==> src/rtl/gps_log_pkg.sv <==
// Shared definitions for the GPS IQ capture path.
//   cap_state_e     : capture controller states
//   LOG_DEPTH       : words in the downstream IQ log buffer
//   LOG_WORD_W      : width of one log buffer word
//   pairs_per_word  : number of {I,Q} pairs packed into one log word
package gps_log_pkg;

   localparam int LOG_DEPTH  = 1024;
   localparam int LOG_WORD_W = 16;

   typedef enum logic [1:0] {
      IDLE      = 2'd0,
      WAIT_TRIG = 2'd1,
      CAPTURE   = 2'd2,
      DONE      = 2'd3
   } cap_state_e;

   function automatic int pairs_per_word(input int samp_w);
      return LOG_WORD_W / (2 * samp_w);
   endfunction

endpackage

==> src/rtl/gps_iq_pack.sv <==
// Packs kept {I,Q} sample pairs MSB-first into log words.
//   clk, rst     : clock, synchronous active-low reset
//   clear_i      : drop any partial word and restart at the first slot
//   load_i       : pair_i is a kept pair this cycle
//   pair_i       : {samp_i, samp_q}
//   word_rdy_o   : this load completes a word (combinational)
//   word_o       : completed word, valid together with word_rdy_o
module gps_iq_pack
   import gps_log_pkg::*;
#(
   parameter int SAMP_W = 2
) (
   input  logic                    clk,
   input  logic                    rst,
   input  logic                    clear_i,
   input  logic                    load_i,
   input  logic [2*SAMP_W-1:0]     pair_i,
   output logic                    word_rdy_o,
   output logic [LOG_WORD_W-1:0]   word_o
);

   localparam int PAIR_W = 2 * SAMP_W;
   localparam int PPW    = pairs_per_word(SAMP_W);
   localparam int CNT_W  = (PPW > 1) ? $clog2(PPW) : 1;

   // Only the low bits need storing: the incoming pair is appended
   // combinationally, so the final pair never waits a cycle.
   logic [LOG_WORD_W-PAIR_W-1:0] sr_q, sr_d;
   logic [CNT_W-1:0]             cnt_q, cnt_d;

   assign word_o     = {sr_q, pair_i};
   assign word_rdy_o = load_i && (cnt_q == CNT_W'(PPW - 1));

   always_comb begin
      sr_d  = sr_q;
      cnt_d = cnt_q;
      if (clear_i) begin
         sr_d  = '0;
         cnt_d = '0;
      end else if (load_i) begin
         sr_d  = word_o[LOG_WORD_W-PAIR_W-1:0];
         cnt_d = word_rdy_o ? '0 : cnt_q + 1'b1;
      end
   end

   always_ff @(posedge clk) begin
      if (!rst) begin
         sr_q  <= '0;
         cnt_q <= '0;
      end else begin
         sr_q  <= sr_d;
         cnt_q <= cnt_d;
      end
   end

endmodule

==> src/rtl/gps_iq_capture.sv <==
// GPS IQ capture front end: arm, optional epoch trigger, decimation,
// packing and a bounded run of write strobes into the IQ log buffer.
//   clk, rst            : clock, synchronous active-low reset
//   arm, abort, trig    : host start, host abort, code-epoch pulse
//   samp_vld/i/q        : raw sampler pairs
//   decim, nwords       : keep ratio and word count, latched at arm
//   log_wr, log_data    : one-cycle write strobe and packed word
//   busy, done          : WAIT_TRIG|CAPTURE, DONE
//   word_cnt            : words written since the last arm
//
// state     | meaning
// IDLE      | waiting for arm
// WAIT_TRIG | armed, waiting for the code epoch
// CAPTURE   | decimating and packing, writing words
// DONE      | record complete, extra samples ignored
module gps_iq_capture
   import gps_log_pkg::*;
#(
   parameter int SAMP_W    = 2,
   parameter int DECIM_W   = 8,
   parameter int LOG_DEPTH = gps_log_pkg::LOG_DEPTH,
   parameter int TRIG_EN   = 1
) (
   input  logic                    clk,
   input  logic                    rst,
   input  logic                    arm,
   input  logic                    abort,
   input  logic                    trig,
   input  logic                    samp_vld,
   input  logic [SAMP_W-1:0]       samp_i,
   input  logic [SAMP_W-1:0]       samp_q,
   input  logic [DECIM_W-1:0]      decim,
   input  logic [10:0]             nwords,
   output logic                    log_wr,
   output logic [LOG_WORD_W-1:0]   log_data,
   output logic                    busy,
   output logic                    done,
   output logic [10:0]             word_cnt
);

   localparam int WCNT_W = 11;

   cap_state_e                state_q, state_d;
   logic [DECIM_W-1:0]        decim_q, decim_d;
   logic [DECIM_W-1:0]        dcnt_q, dcnt_d;
   logic [WCNT_W-1:0]         target_q, target_d;
   logic [WCNT_W-1:0]         wcnt_q, wcnt_d;
   logic                      log_wr_q, log_wr_d;
   logic [LOG_WORD_W-1:0]     log_data_q, log_data_d;
   logic [WCNT_W-1:0]         nwords_clamped;

   logic                      sampling;
   logic                      start;
   logic                      pack_clear;
   logic                      pack_load;
   logic                      word_rdy;
   logic [LOG_WORD_W-1:0]     pack_word;

   assign start = !abort && (state_q == IDLE || state_q == DONE) && arm;

   // The trig cycle itself already samples, so its pair can be the first.
   assign sampling = !abort &&
                     (state_q == CAPTURE || (state_q == WAIT_TRIG && trig));

   assign pack_clear = abort || start;
   assign pack_load  = sampling && samp_vld && (dcnt_q == '0);

   assign nwords_clamped = (nwords == '0 || nwords > WCNT_W'(LOG_DEPTH)) ?
                           WCNT_W'(LOG_DEPTH) : nwords;

   gps_iq_pack #(
      .SAMP_W (SAMP_W)
   ) u_pack (
      .clk        (clk),
      .rst        (rst),
      .clear_i    (pack_clear),
      .load_i     (pack_load),
      .pair_i     ({samp_i, samp_q}),
      .word_rdy_o (word_rdy),
      .word_o     (pack_word)
   );

   always_comb begin
      state_d    = state_q;
      decim_d    = decim_q;
      target_d   = target_q;
      dcnt_d     = dcnt_q;
      wcnt_d     = wcnt_q;
      log_wr_d   = 1'b0;
      log_data_d = log_data_q;

      if (abort) begin
         state_d = IDLE;
      end else begin
         unique case (state_q)
            IDLE, DONE: begin
               if (arm) begin
                  state_d  = (TRIG_EN != 0) ? WAIT_TRIG : CAPTURE;
                  decim_d  = decim;
                  target_d = nwords_clamped;
                  dcnt_d   = '0;
                  wcnt_d   = '0;
               end
            end
            WAIT_TRIG: begin
               if (trig) state_d = CAPTURE;
            end
            CAPTURE: ;
            default: state_d = IDLE;
         endcase

         if (sampling && samp_vld)
            dcnt_d = (dcnt_q == decim_q) ? '0 : dcnt_q + 1'b1;

         if (word_rdy) begin
            log_wr_d   = 1'b1;
            log_data_d = pack_word;
            wcnt_d     = wcnt_q + 1'b1;
            if (wcnt_d == target_q) state_d = DONE;
         end
      end
   end

   always_ff @(posedge clk) begin
      if (!rst) state_q <= IDLE;
      else      state_q <= state_d;
   end

   always_ff @(posedge clk) begin
      if (!rst) begin
         decim_q    <= '0;
         dcnt_q     <= '0;
         target_q   <= '0;
         wcnt_q     <= '0;
         log_wr_q   <= 1'b0;
         log_data_q <= '0;
      end else begin
         decim_q    <= decim_d;
         dcnt_q     <= dcnt_d;
         target_q   <= target_d;
         wcnt_q     <= wcnt_d;
         log_wr_q   <= log_wr_d;
         log_data_q <= log_data_d;
      end
   end

   assign log_wr   = log_wr_q;
   assign log_data = log_data_q;
   assign busy     = (state_q == WAIT_TRIG) || (state_q == CAPTURE);
   assign done     = (state_q == DONE);
   assign word_cnt = wcnt_q;

endmodule

==> config.mk <==
export PLATFORM = ihp-sg13g2
export DESIGN_NAME = gps_iq_capture
export DESIGN_NICKNAME = d
export VERILOG_FILES = /design/src/rtl/gps_log_pkg.sv /design/src/rtl/gps_iq_pack.sv /design/src/rtl/gps_iq_capture.sv
export SDC_FILE = /design/constraint.sdc
export NUM_CORES = 1
export LEC_CHECK = 0
export BUFFER_PORTS_ARGS = -buffer_cell sg13g2_buf_2
export CORE_MARGIN = 35
export CORE_UTILIZATION = 30
export CTS_CLUSTER_DIAMETER = 40
export DETAILED_ROUTE_END_ITERATION = 6
export PLACE_DENSITY_LB_ADDON = 0.1
export SETUP_SLACK_MARGIN = 0.5
export SLEW_MARGIN = 20
export SYNTH_ARGS = -nofsm -noshare
export SYNTH_HDL_FRONTEND = slang
export SYNTH_SLANG_ARGS = --single-unit
==> constraint.sdc <==
create_clock -name clk -period 1.6 [get_ports clk]
set_input_delay 0.08 -clock clk [delete_from_list [all_inputs] [get_ports clk]]
set_output_delay 0.08 -clock clk [all_outputs]
set_load 0.05 [all_outputs]
==> impl_metrics.csv, run 1 <==
group,metric,value,unit
route,postRouteAntennaNets,0,
cts,numCtsBuffers,17,
die,dieArea,48600,sq um
place,io_buffer_count,58,
setup_path,worst_path_largest_cell_delay,0.22,ns
place,placed_area,7900,sq um
route,wl,14700,um
layout,insertedDiodeCount,0,
setup_path,worstSetupEndpointType,"flop",
timing,fmax,814,MHz
synth,postSynthAreaPerCell,17.1,sq um
route,wl_metal3,6690,um
route,wl_metal4,177,um
die,fp.dieH,220,um
worst_hold_path,min_path_cells,4,
layout,nNetsFinal,653,
layout,syn_to_final_growth,49.8,%
setup_path,critical_path_arrival,1.40,ns
synth,syn_area,6780,sq um
route,drtPass1Iterations,4,
cts,clkLatencyLatePin,0.30,ns
synth,yosys_most_used_dff,"dfrbpq_1",
die,nWellTaps,0,
synth,ys_seq_area_share,51.3,%
synth,synth.top_cell.area_share,51.3,%
setup_path,path_class,"flop to flop",
layout,nFillCells,1349,
cts,cts_root_buf,"buf_8",
synth,netlist-cell-type-count,34,
pwr,vdd_drop_max,15500,uV
setup_path,r2r_slack,0.37,ns
timing,rsz0062_at_grt,"true",
die,dieWidth,220,um
place,place_congestion,0.509,
timing,fin_skew,0.00415,ns
timing,finalCritPeriodShare,76.8,%
setup_path,worst_setup_path_start_kind,"flop",
die,num_io_pins,59,
synth,synthTopCellsByArea,"dfrbpq_1, a21oi_1, mux2_1, nand2_1, xor2_1",
layout,design_area,10200,sq um
timing,hold_viol,0,
run,drv_cap,0,
cts,htree_levels,4,
cts,clk_path_buf_depth,2,
global_routing,grt_pass1_vias,3440,
status,violations,"max-fanout violations",
die,coreArea,22100,sq um
synth,synth-seq-cells,71,
die,std_cell_rows,39,
route,drt-metal2-wl,7840,um
cts,cts.sinks,71,
timing,slew_violations,0,
global_routing,antenna_found_initial,0,
route,drt_iter0_markers,141,
synth,yosys.area.top_type,"dfrbpq_1",
pwr,p_leak,816,nW
global_routing,grt_use_total,4.13,%
cts,cts_tree,"built",
setup_path,critical_path_peak_fanout,8,
timing,drv_fanout,1,
route,wl_per_cell,23.3,um
status,status,"finished with violations",
synth,synthCells,397,
timing,period_needed,1.23,ns
timing,slew_headroom,90.9,%
timing,tns,0,ns
global_routing,grt_max_degree,17,
setup_path,cpMaxStageDelayCell,"dfrbpq_2",
setup_path,regToRegEndpoint,"word_cnt[10]",
timing,finalSetupViolCount,0,
worst_hold_path,hold_path_class,"input port to flop",
setup_path,crit_required,1.77,ns
global_routing,grt_pass1_wl,22300,um
worst_hold_path,hold_start,"nwords[10]",
timing,worst_slew_pin_slew,0.228,ns
synth,yosysWarnings,1,
place,dp_hpwl,10800,um
setup_path,crit_chain,"nand3b_1 > a21o_2 > nor3_2 > buf_2 > buf_8 > buf_1 > nand4_1 > a21oi_1",
cts,clk_pin_slew,0.03,ns
die,start_util,30.6,%
pwr,p_per_area,474,nW/um^2
route,vias_per_cell,5.17,
route,via_count,3264,
setup_path,r2r-start,"state_q[0]",
global_routing,grt.overflow.total,0,
layout,drive_above_1_share,34.9,%
route,drc,0,
setup_path,r2r_cells,8,
worst_hold_path,min_to,"target_q[2]",
worst max-delay path by stage:
| stage | depth (start not counted) | from | endpoint | slack, ns |
|---|---|---|---|---|
| after floorplan | 7 | word_cnt[0] | state_q[0] | 0.38 |
| after global placement | 7 | state_q[0] | decim_q[2] | 0.11 |
| after detailed placement | 7 | state_q[0] | decim_q[2] | 0.13 |
| after CTS | 8 | state_q[0] | dcnt_q[4] | 0.42 |
| after global routing | 8 | state_q[0] | word_cnt[10] | 0.28 |
| final | 8 | state_q[0] | word_cnt[10] | 0.37 |
per-layer routing:
layer / track usage [%] / part of all wire [%]
Metal3: 7.01 / 45
Metal2: 9.76 / 53
Metal4: 0 / 1.2
Metal5: 0 / 0
cells by family (layout without fill, tap and decap cells):
logic type / after synthesis / after routing / synth area share, %
buffers and inverters: 42 / 206 / 5.19
other: 1 / 71 / 0.107
and+or+nand+nor: 167 / 167 / 22.3
AOI/OAI and AO/OA: 65 / 65 / 8.99
xor gates and xnor gates: 29 / 29 / 6.21
muxes: 22 / 22 / 5.89
DFF: 71 / 71 / 51.3
critical path: cells and delay by family (launching register included):
kind | cells | cell delay [ns]
buffers and inverters | 3 | 0.27
DFF | 1 | 0.22
and+or+nand+nor | 3 | 0.35
AOI/OAI and AO/OA | 2 | 0.27
registers in the layout (all words and copies together), names as in the netlist:
signal and count:
u_pack.sr_q 12, log_data 16, dcnt_q 8, target_q 11, log_wr 1, u_pack.cnt_q 2, word_cnt 11, decim_q 8
state_q 2
power by group:
group	switching [mW]	internal (mW)
Combinational	0.108	0.113
Clock	0.634	1.51
Sequential	0.0107	2.43
cell usage in the layout, fill, tap and decap left out, types with 3 or more instances in the layout:
cell type      count
xor2_1            20
nand2b_1           8
buf_1             54
nor2_2             6
nand3_1            6
nand2_1            6
a21oi_2           19
nor3_2            11
buf_16            23
dfrbpq_2          15
and2_1            25
dlygate4sd3_1      6
dfrbpq_1          56
a21oi_1           27
nor4_1             3
o21ai_1           15
xnor2_1            9
inv_1             29
nand4_1            8
nor4_2             5
tiehi             71
buf_2             73
nand3b_1           7
nand2_2           38
mux2_1            22
nor2_1            23
nor3_1             6
and3_2             3
buf_8             18
cells in the mapped netlist, types with 3 or more instances:
master	number
mux2_1	22
buf_8	4
nand4_1	8
xnor2_1	9
inv_1	21
nor4_1	7
buf_1	12
and2_1	26
a21oi_1	46
o21ai_1	15
buf_2	3
dfrbpq_1	71
nor3_1	16
nand2b_1	9
and3_1	4
nand2_1	43
nand3_1	6
xor2_1	20
nor2_1	27
nand3b_1	7
metrics by stage:
step	hold slack, ns	power (mW)	setup WS (ns)	cells	utilization (%)
after floorplan	0.183	2.57	0.383	467	-
after global placement	0.271	2.62	0.114	536	35.7
after detailed placement	0.272	2.62	0.131	536	35.7
after CTS	0.000258	4.83	0.416	616	43.4
after global routing	0.00223	4.95	0.284	631	45.9
final	0.0143	4.81	0.371	631	45.9
area by class of cell:
type / instances / area [sq um] / area share, %
multi-input cells: 283 / 3320 / 32.7
flip-flops and latches: 71 / 3510 / 34.5
tie cells: 71 / 515 / 5.07
clock buffers: 17 / 749 / 7.38
inverters: 21 / 116 / 1.14
clock inverters: 9 / 49.0 / 0.482
repair buffers: 159 / 1900 / 18.7
repair_timing:
action / 4_1_cts / 5_1_grt
endpoints found under the setup margin: 69 / 68
resized for setup: 78 / 67
setup buffers: 48 / 15
pin swaps: 45 / 46
hold buffers: 6 / 0
endpoints found under the hold margin: 6 / 0
(Power assumes the default switching activity.)
==> inputs of run 2 (changes only) <==
clock period = 1 ns   (was 1.6 ns; I/O delays follow)
==> run 2 against run 1 <==
Against the previous run:
- the flow finishes with violations (negative hold slack, max-fanout violations, negative setup slack)
- clock skew barely moved
- cell area rose by 15%
- clock power is 60% higher
==> impl_metrics.csv, run 2 (synthesis results as in run 1) <==
group,metric,value,unit
global_routing,grt_pass1_wl,23900,um
global_routing,antenna_found_initial,0,
cts,cts.sinks,71,
cts,numCtsBuffers,17,
layout,design_area,11700,sq um
layout,syn_to_final_growth,72.0,%
global_routing,grt.overflow.total,0,
place,place_ws,-0.255,ns
die,fp.dieH,220,um
timing,slew_headroom,90.6,%
timing,whs,-0.00916,ns
route,drc,0,
timing,fmax,819,MHz
layout,insertedDiodeCount,0,
layout,largest_reg_flops,16,
die,start_util,30.6,%
setup_path,worst_path_largest_cell_delay,0.23,ns
route,wl_metal3,6820,um
status,violations,"negative hold slack, max-fanout violations, negative setup slack",
setup_path,worst_setup_path_start_kind,"flop",
route,wl,15500,um
die,dieWidth,220,um
die,dieArea,48600,sq um
route,drt_iter0_markers,136,
place,place_congestion,0.508,
cts,clk_pin_slew,0.03,ns
pwr,p_leak,769,nW
worst_hold_path,hold_start,"nwords[2]",
layout,nNetsFinal,712,
cts,htree_levels,4,
worst_hold_path,hold_path_class,"input port to flop",
global_routing,grtUsagemetal2,10.5,%
setup_path,crit_chain,"and4_1 > xor2_1 > a21o_1 > a21oi_1 > or4_1 > o21ai_1",
setup_path,path_class,"flop to flop",
global_routing,gr-usage-metal4,0,%
global_routing,grt_pass1_vias,3675,
global_routing,grt_max_degree,17,
timing,fin_skew,0.00441,ns
setup_path,r2r-start,"word_cnt[1]",
setup_path,worstSetupEndpointType,"flop",
setup_path,crit_buf_inv,0,
timing,hold_viol,6,
timing,finalCritPeriodShare,122,%
die,std_cell_rows,39,
setup_path,cp_top_family,"simple AND/OR/NAND/NOR gates",
route,postRouteAntennaNets,0,
cts,clkLatencyLatePin,0.29,ns
layout,drive_above_1_share,39.9,%
layout,final_common_cell,"buf_1",
place,placed_area,8740,sq um
run,drv_cap,0,
setup_path,critical_path_peak_fanout,8,
cts,cts_root_buf,"buf_8",
setup_path,cpMaxStageDelayCell,"dfrbpq_2",
place,dp_hpwl,11600,um
die,coreArea,22100,sq um
die,num_io_pins,59,
route,wl_metal4,76,um
place,io_buffer_count,58,
timing,drv_fanout,1,
route,vias_per_cell,4.99,
pwr,totalPowerFinal,7.77,mW
route,drt-metal2-wl,8590,um
timing,slew_violations,0,
layout,final_cell_mix,"buf_1, tiehi, buf_8",
pwr,vdd_drop_max,23000,uV
global_routing,grt.busiest_layer,"Metal2",
timing,worst_slew_pin_slew,0.236,ns
timing,setup_ws,-0.221,ns
layout,nFillCells,1215,
setup_path,crit_required,1.15,ns
global_routing,grt_use_total,4.35,%
timing,period_needed,1.22,ns
global_routing,metal3_usage,7.25,%
die,nWellTaps,0,
route,wl_per_cell,22.4,um
setup_path,critical_path_arrival,1.37,ns
route,via_count,3444,
cts,cts_tree,"built",
timing,finalSetupViolCount,70,
cts,clk_path_buf_depth,2,
timing,rsz0062_at_grt,"true",
setup_path,cp-startpoint,"word_cnt[1]",
route,drtPass1Iterations,4,
status,status,"finished with violations",
pwr,p_per_area,666,nW/um^2
run 2: final timing paths:
kind / endpoint / slack, ns / cells past startpoint
min: target_q[2] / -0.009 / 5
max reg2reg: state_q[0] / -0.22 / 6
min reg2reg: log_data[15] / 0.30 / 2
max: state_q[0] / -0.22 / 6
run 2: stage by stage:
stage / cells / TNS [ns] / util [%] / hold slack, ns
2_1_floorplan: 467 / -6.66 / - / 0.153
6_report: 690 / -10.67 / 52.7 / -0.00916
3_5_place_dp: 615 / -12.45 / 39.5 / 0.238
3_3_place_gp: 615 / -12.96 / 39.5 / 0.238
4_1_cts: 678 / -10.53 / 51.2 / -0.0202
5_1_grt: 690 / -15.54 / 52.7 / -0.0170
run 2: area by class of cell:
type | count | area (sq um) | share of cell area (%)
clock buffer | 17 | 749 | 6.42
multi-input combinational | 283 | 3420 | 29.3
clock inverter | 9 | 49.0 | 0.420
sequential | 71 | 3540 | 30.3
inverter | 21 | 120 | 1.03
timing repair buffer | 218 | 3270 | 28.1
tie | 71 | 515 | 4.42
run 2: worst min-delay path, delay by kind of cell:
| kind | cells | cell delay, ns |
|---|---|---|
| buffers and inverters | 2 | 0.10 |
| AND/OR/NAND/NOR | 2 | 0.07 |
| AO/OA/AOI/OAI | 1 | 0.03 |
run 2: timing repair:
| action | 4_1_cts | 5_1_grt |
|---|---|---|
| endpoints found under the setup margin | 101 | 101 |
| setup buffers | 31 | 10 |
| hold endpoints to repair | 15 | 8 |
| hold buffers | 6 | 2 |
| pin swaps | 81 | 22 |
| gates resized for setup | 214 | 29 |
run 2: metal layers:
layer / vias up / share of wire, %
Metal5: - / 0
Metal2: 1503 / 55
Metal3: 28 / 44
Metal1: 1913 / -
Metal4: 0 / 0.49
run 2: report_power, final:
group	total, mW	switching (mW)	internal, mW
Combinational	0.433	0.198	0.235
Clock	3.43	1.01	2.42
Sequential	3.91	0.0147	3.89
Total	7.77	1.22	6.55
==> inputs of run 3 (changes only) <==
SETUP_SLACK_MARGIN = 0.2   (was 0.5)
==> run 3 against run 2 <==
Against the previous run:
- the flow finishes with violations (max-fanout violations, negative setup slack)
- non-clock buffer count grew 7
- highest routed layer unchanged
- via count shrank 2.6%
- cell area shrank 3.5%
- sequential share of layout area grew 0.85 points
- largest power group unchanged
- power shrank 0.19%
- clock skew grew 0.0059 ns
- critical path type unchanged
==> impl_metrics.csv, run 3 (synthesis results as in run 1) <==
group,metric,value,unit
status,status,"finished with violations",
status,violations,"max-fanout violations, negative setup slack",
setup_path,critical_path_arrival,1.41,ns
route,via_count,3355,
timing,worst_slew_pin_slew,0.240,ns
die,coreArea,22100,sq um
timing,drv_fanout,1,
pwr,seqPwrFrac,50.4,%
layout,nNetsFinal,719,
layout,nFillCells,1281,
die,start_util,30.6,%
die,dieArea,48600,sq um
setup_path,worstSetupEndpointType,"flop",
timing,fin_skew,0.0104,ns
die,fp.dieH,220,um
timing,hold_viol,0,
layout,seq_area,3510,sq um
setup_path,cp_common_cell,"buf_8",
cts,clk_pin_slew,0.03,ns
cts,htree_levels,4,
layout,final_cells,697,
global_routing,grt_pass1_vias,3561,
place,dp.cells,607,
global_routing,grt_max_degree,17,
cts,cts_root_buf,"buf_8",
cts,numCtsBuffers,17,
layout,drive_above_1_share,35.9,%
route,vias_per_cell,4.81,
setup_path,worst_setup_path_start_kind,"flop",
setup_path,critical_path_peak_fanout,8,
route,drc,0,
cts,clkLatencyLatePin,0.30,ns
layout,largest_reg_flops,16,
place,place_congestion,0.508,
die,nWellTaps,0,
die,num_io_pins,59,
global_routing,antenna_found_initial,0,
timing,setup_ws,-0.238,ns
die,dieWidth,220,um
timing,rsz0062_at_grt,"true",
run,drv_cap,0,
route,wl_per_cell,22.0,um
pwr,switchingPower,1.21,mW
setup_path,path_class,"flop to flop",
pwr,switching_share,15.7,%
route,postRouteAntennaNets,0,
layout,syn_to_final_growth,65.9,%
worst_hold_path,hold_path_class,"input port to flop",
setup_path,crit_chain,"nor4_2 > nand2_1 > buf_8 > or3_2 > and2_2 > buf_8 > o21ai_1 > a21oi_1",
place,io_buffer_count,58,
layout,multi_input_area,3400,sq um
place,dp_hpwl,11400,um
die,std_cell_rows,39,
pwr,comb_power_share,5.5,%
layout,design_area,11300,sq um
setup_path,cpMaxStageDelayCell,"dfrbpq_2",
timing,slew_headroom,90.4,%
pwr,power_frac_clock,44.1,%
timing,period_needed,1.24,ns
layout,final_cell_mix,"buf_1, tiehi, buf_2",
timing,fmax,808,MHz
setup_path,worst_path_largest_cell_delay,0.19,ns
global_routing,grt_use_total,4.17,%
pwr,vdd_drop_max,7290,uV
pwr,p_per_area,689,nW/um^2
pwr,p_int,6.54,mW
route,drtPass1Iterations,4,
pwr,p_leak,772,nW
timing,tns,-11.60,ns
timing,finalCritPeriodShare,124,%
layout,final_common_cell,"buf_1",
cts,cts.sinks,71,
place,placed_area,8680,sq um
timing,slew_violations,0,
route,drt_iter0_markers,122,
cts,cts_tree,"built",
cts,clk_path_buf_depth,2,
timing,finalSetupViolCount,71,
layout,insertedDiodeCount,0,
route,wl,15300,um
layout,post-route-util,50.8,%
setup_path,crit_required,1.17,ns
global_routing,grt.overflow.total,0,
global_routing,grt_pass1_wl,23000,um
## run 3: cell count changes in the layout (fill, tap and decap cells not counted), sizes merged
cell	previous run	this run
dlygate4sd3	8	14
buf	227	228
## run 3: critical path, delay by kind of cell (launching register included)
kind,cells,cell delay [ns]
buffers and inverters,2,0.19
AND/OR/NAND/NOR,4,0.55
flip-flops,1,0.19
AO/OA/AOI/OAI,2,0.19
## run 3: layout make-up
class | instances | area share [%]
Inverter | 21 | 1.03
Timing Repair Buffer | 225 | 25.9
Clock inverter | 9 | 0.435
Tie cell | 71 | 4.58
Sequential cell | 71 | 31.2
Multi-Input combinational cell | 283 | 30.2
Clock buffer | 17 | 6.66
## run 3: through the flow
| stage | setup slack (ns) | power [mW] | hold slack (ns) |
|---|---|---|---|
| 3_5_place_dp | -0.246 | 4.23 | 0.241 |
| 4_1_cts | -0.210 | 7.78 | 0.000650 |
| 3_3_place_gp | -0.243 | 4.23 | 0.239 |
| 2_1_floorplan | -0.217 | 4.13 | 0.153 |
| 6_report | -0.238 | 7.75 | 0.00839 |
| 5_1_grt | -0.321 | 8.00 | 0.00197 |
## run 3: repair_timing
action / CTS / global route
resized for setup: 82 / 87
hold endpoints to repair: 14 / 0
pin swaps: 27 / 29
hold buffers: 14 / 0
setup buffers: 30 / 20
endpoints found under the setup margin: 82 / 83
## run 3: worst paths after layout
check                    start            to  slack [ns]  depth (start not counted)
setup reg to reg     dcnt_q[4]   word_cnt[3]       -0.24                          8
setup / recovery     dcnt_q[4]   word_cnt[3]       -0.24                          8
hold reg to reg   log_data[12]  log_data[12]        0.29                          2
hold / removal       nwords[6]   target_q[6]       0.008                          5
## run 3: power by group through the flow
| stage | Sequential, mW | Clock [mW] | Combinational [mW] |
|---|---|---|---|
| 4_1_cts | 3.90 | 3.49 | 0.385 |
| 3_5_place_dp | 3.94 | 0 | 0.297 |
| 3_3_place_gp | 3.94 | 0 | 0.295 |
| 5_1_grt | 3.91 | 3.62 | 0.467 |
| 2_1_floorplan | 3.93 | 0 | 0.195 |
| 6_report | 3.91 | 3.42 | 0.427 |
## run 3: layer usage
layer,vias up,global-route usage (%),part of all wire [%],routed length [um]
Metal5,-,0,0,0
Metal4,0,0,0.033,5
Metal3,2,6.86,44,6800
Metal2,1422,10.1,56,8510
Metal1,1931,-,-,-
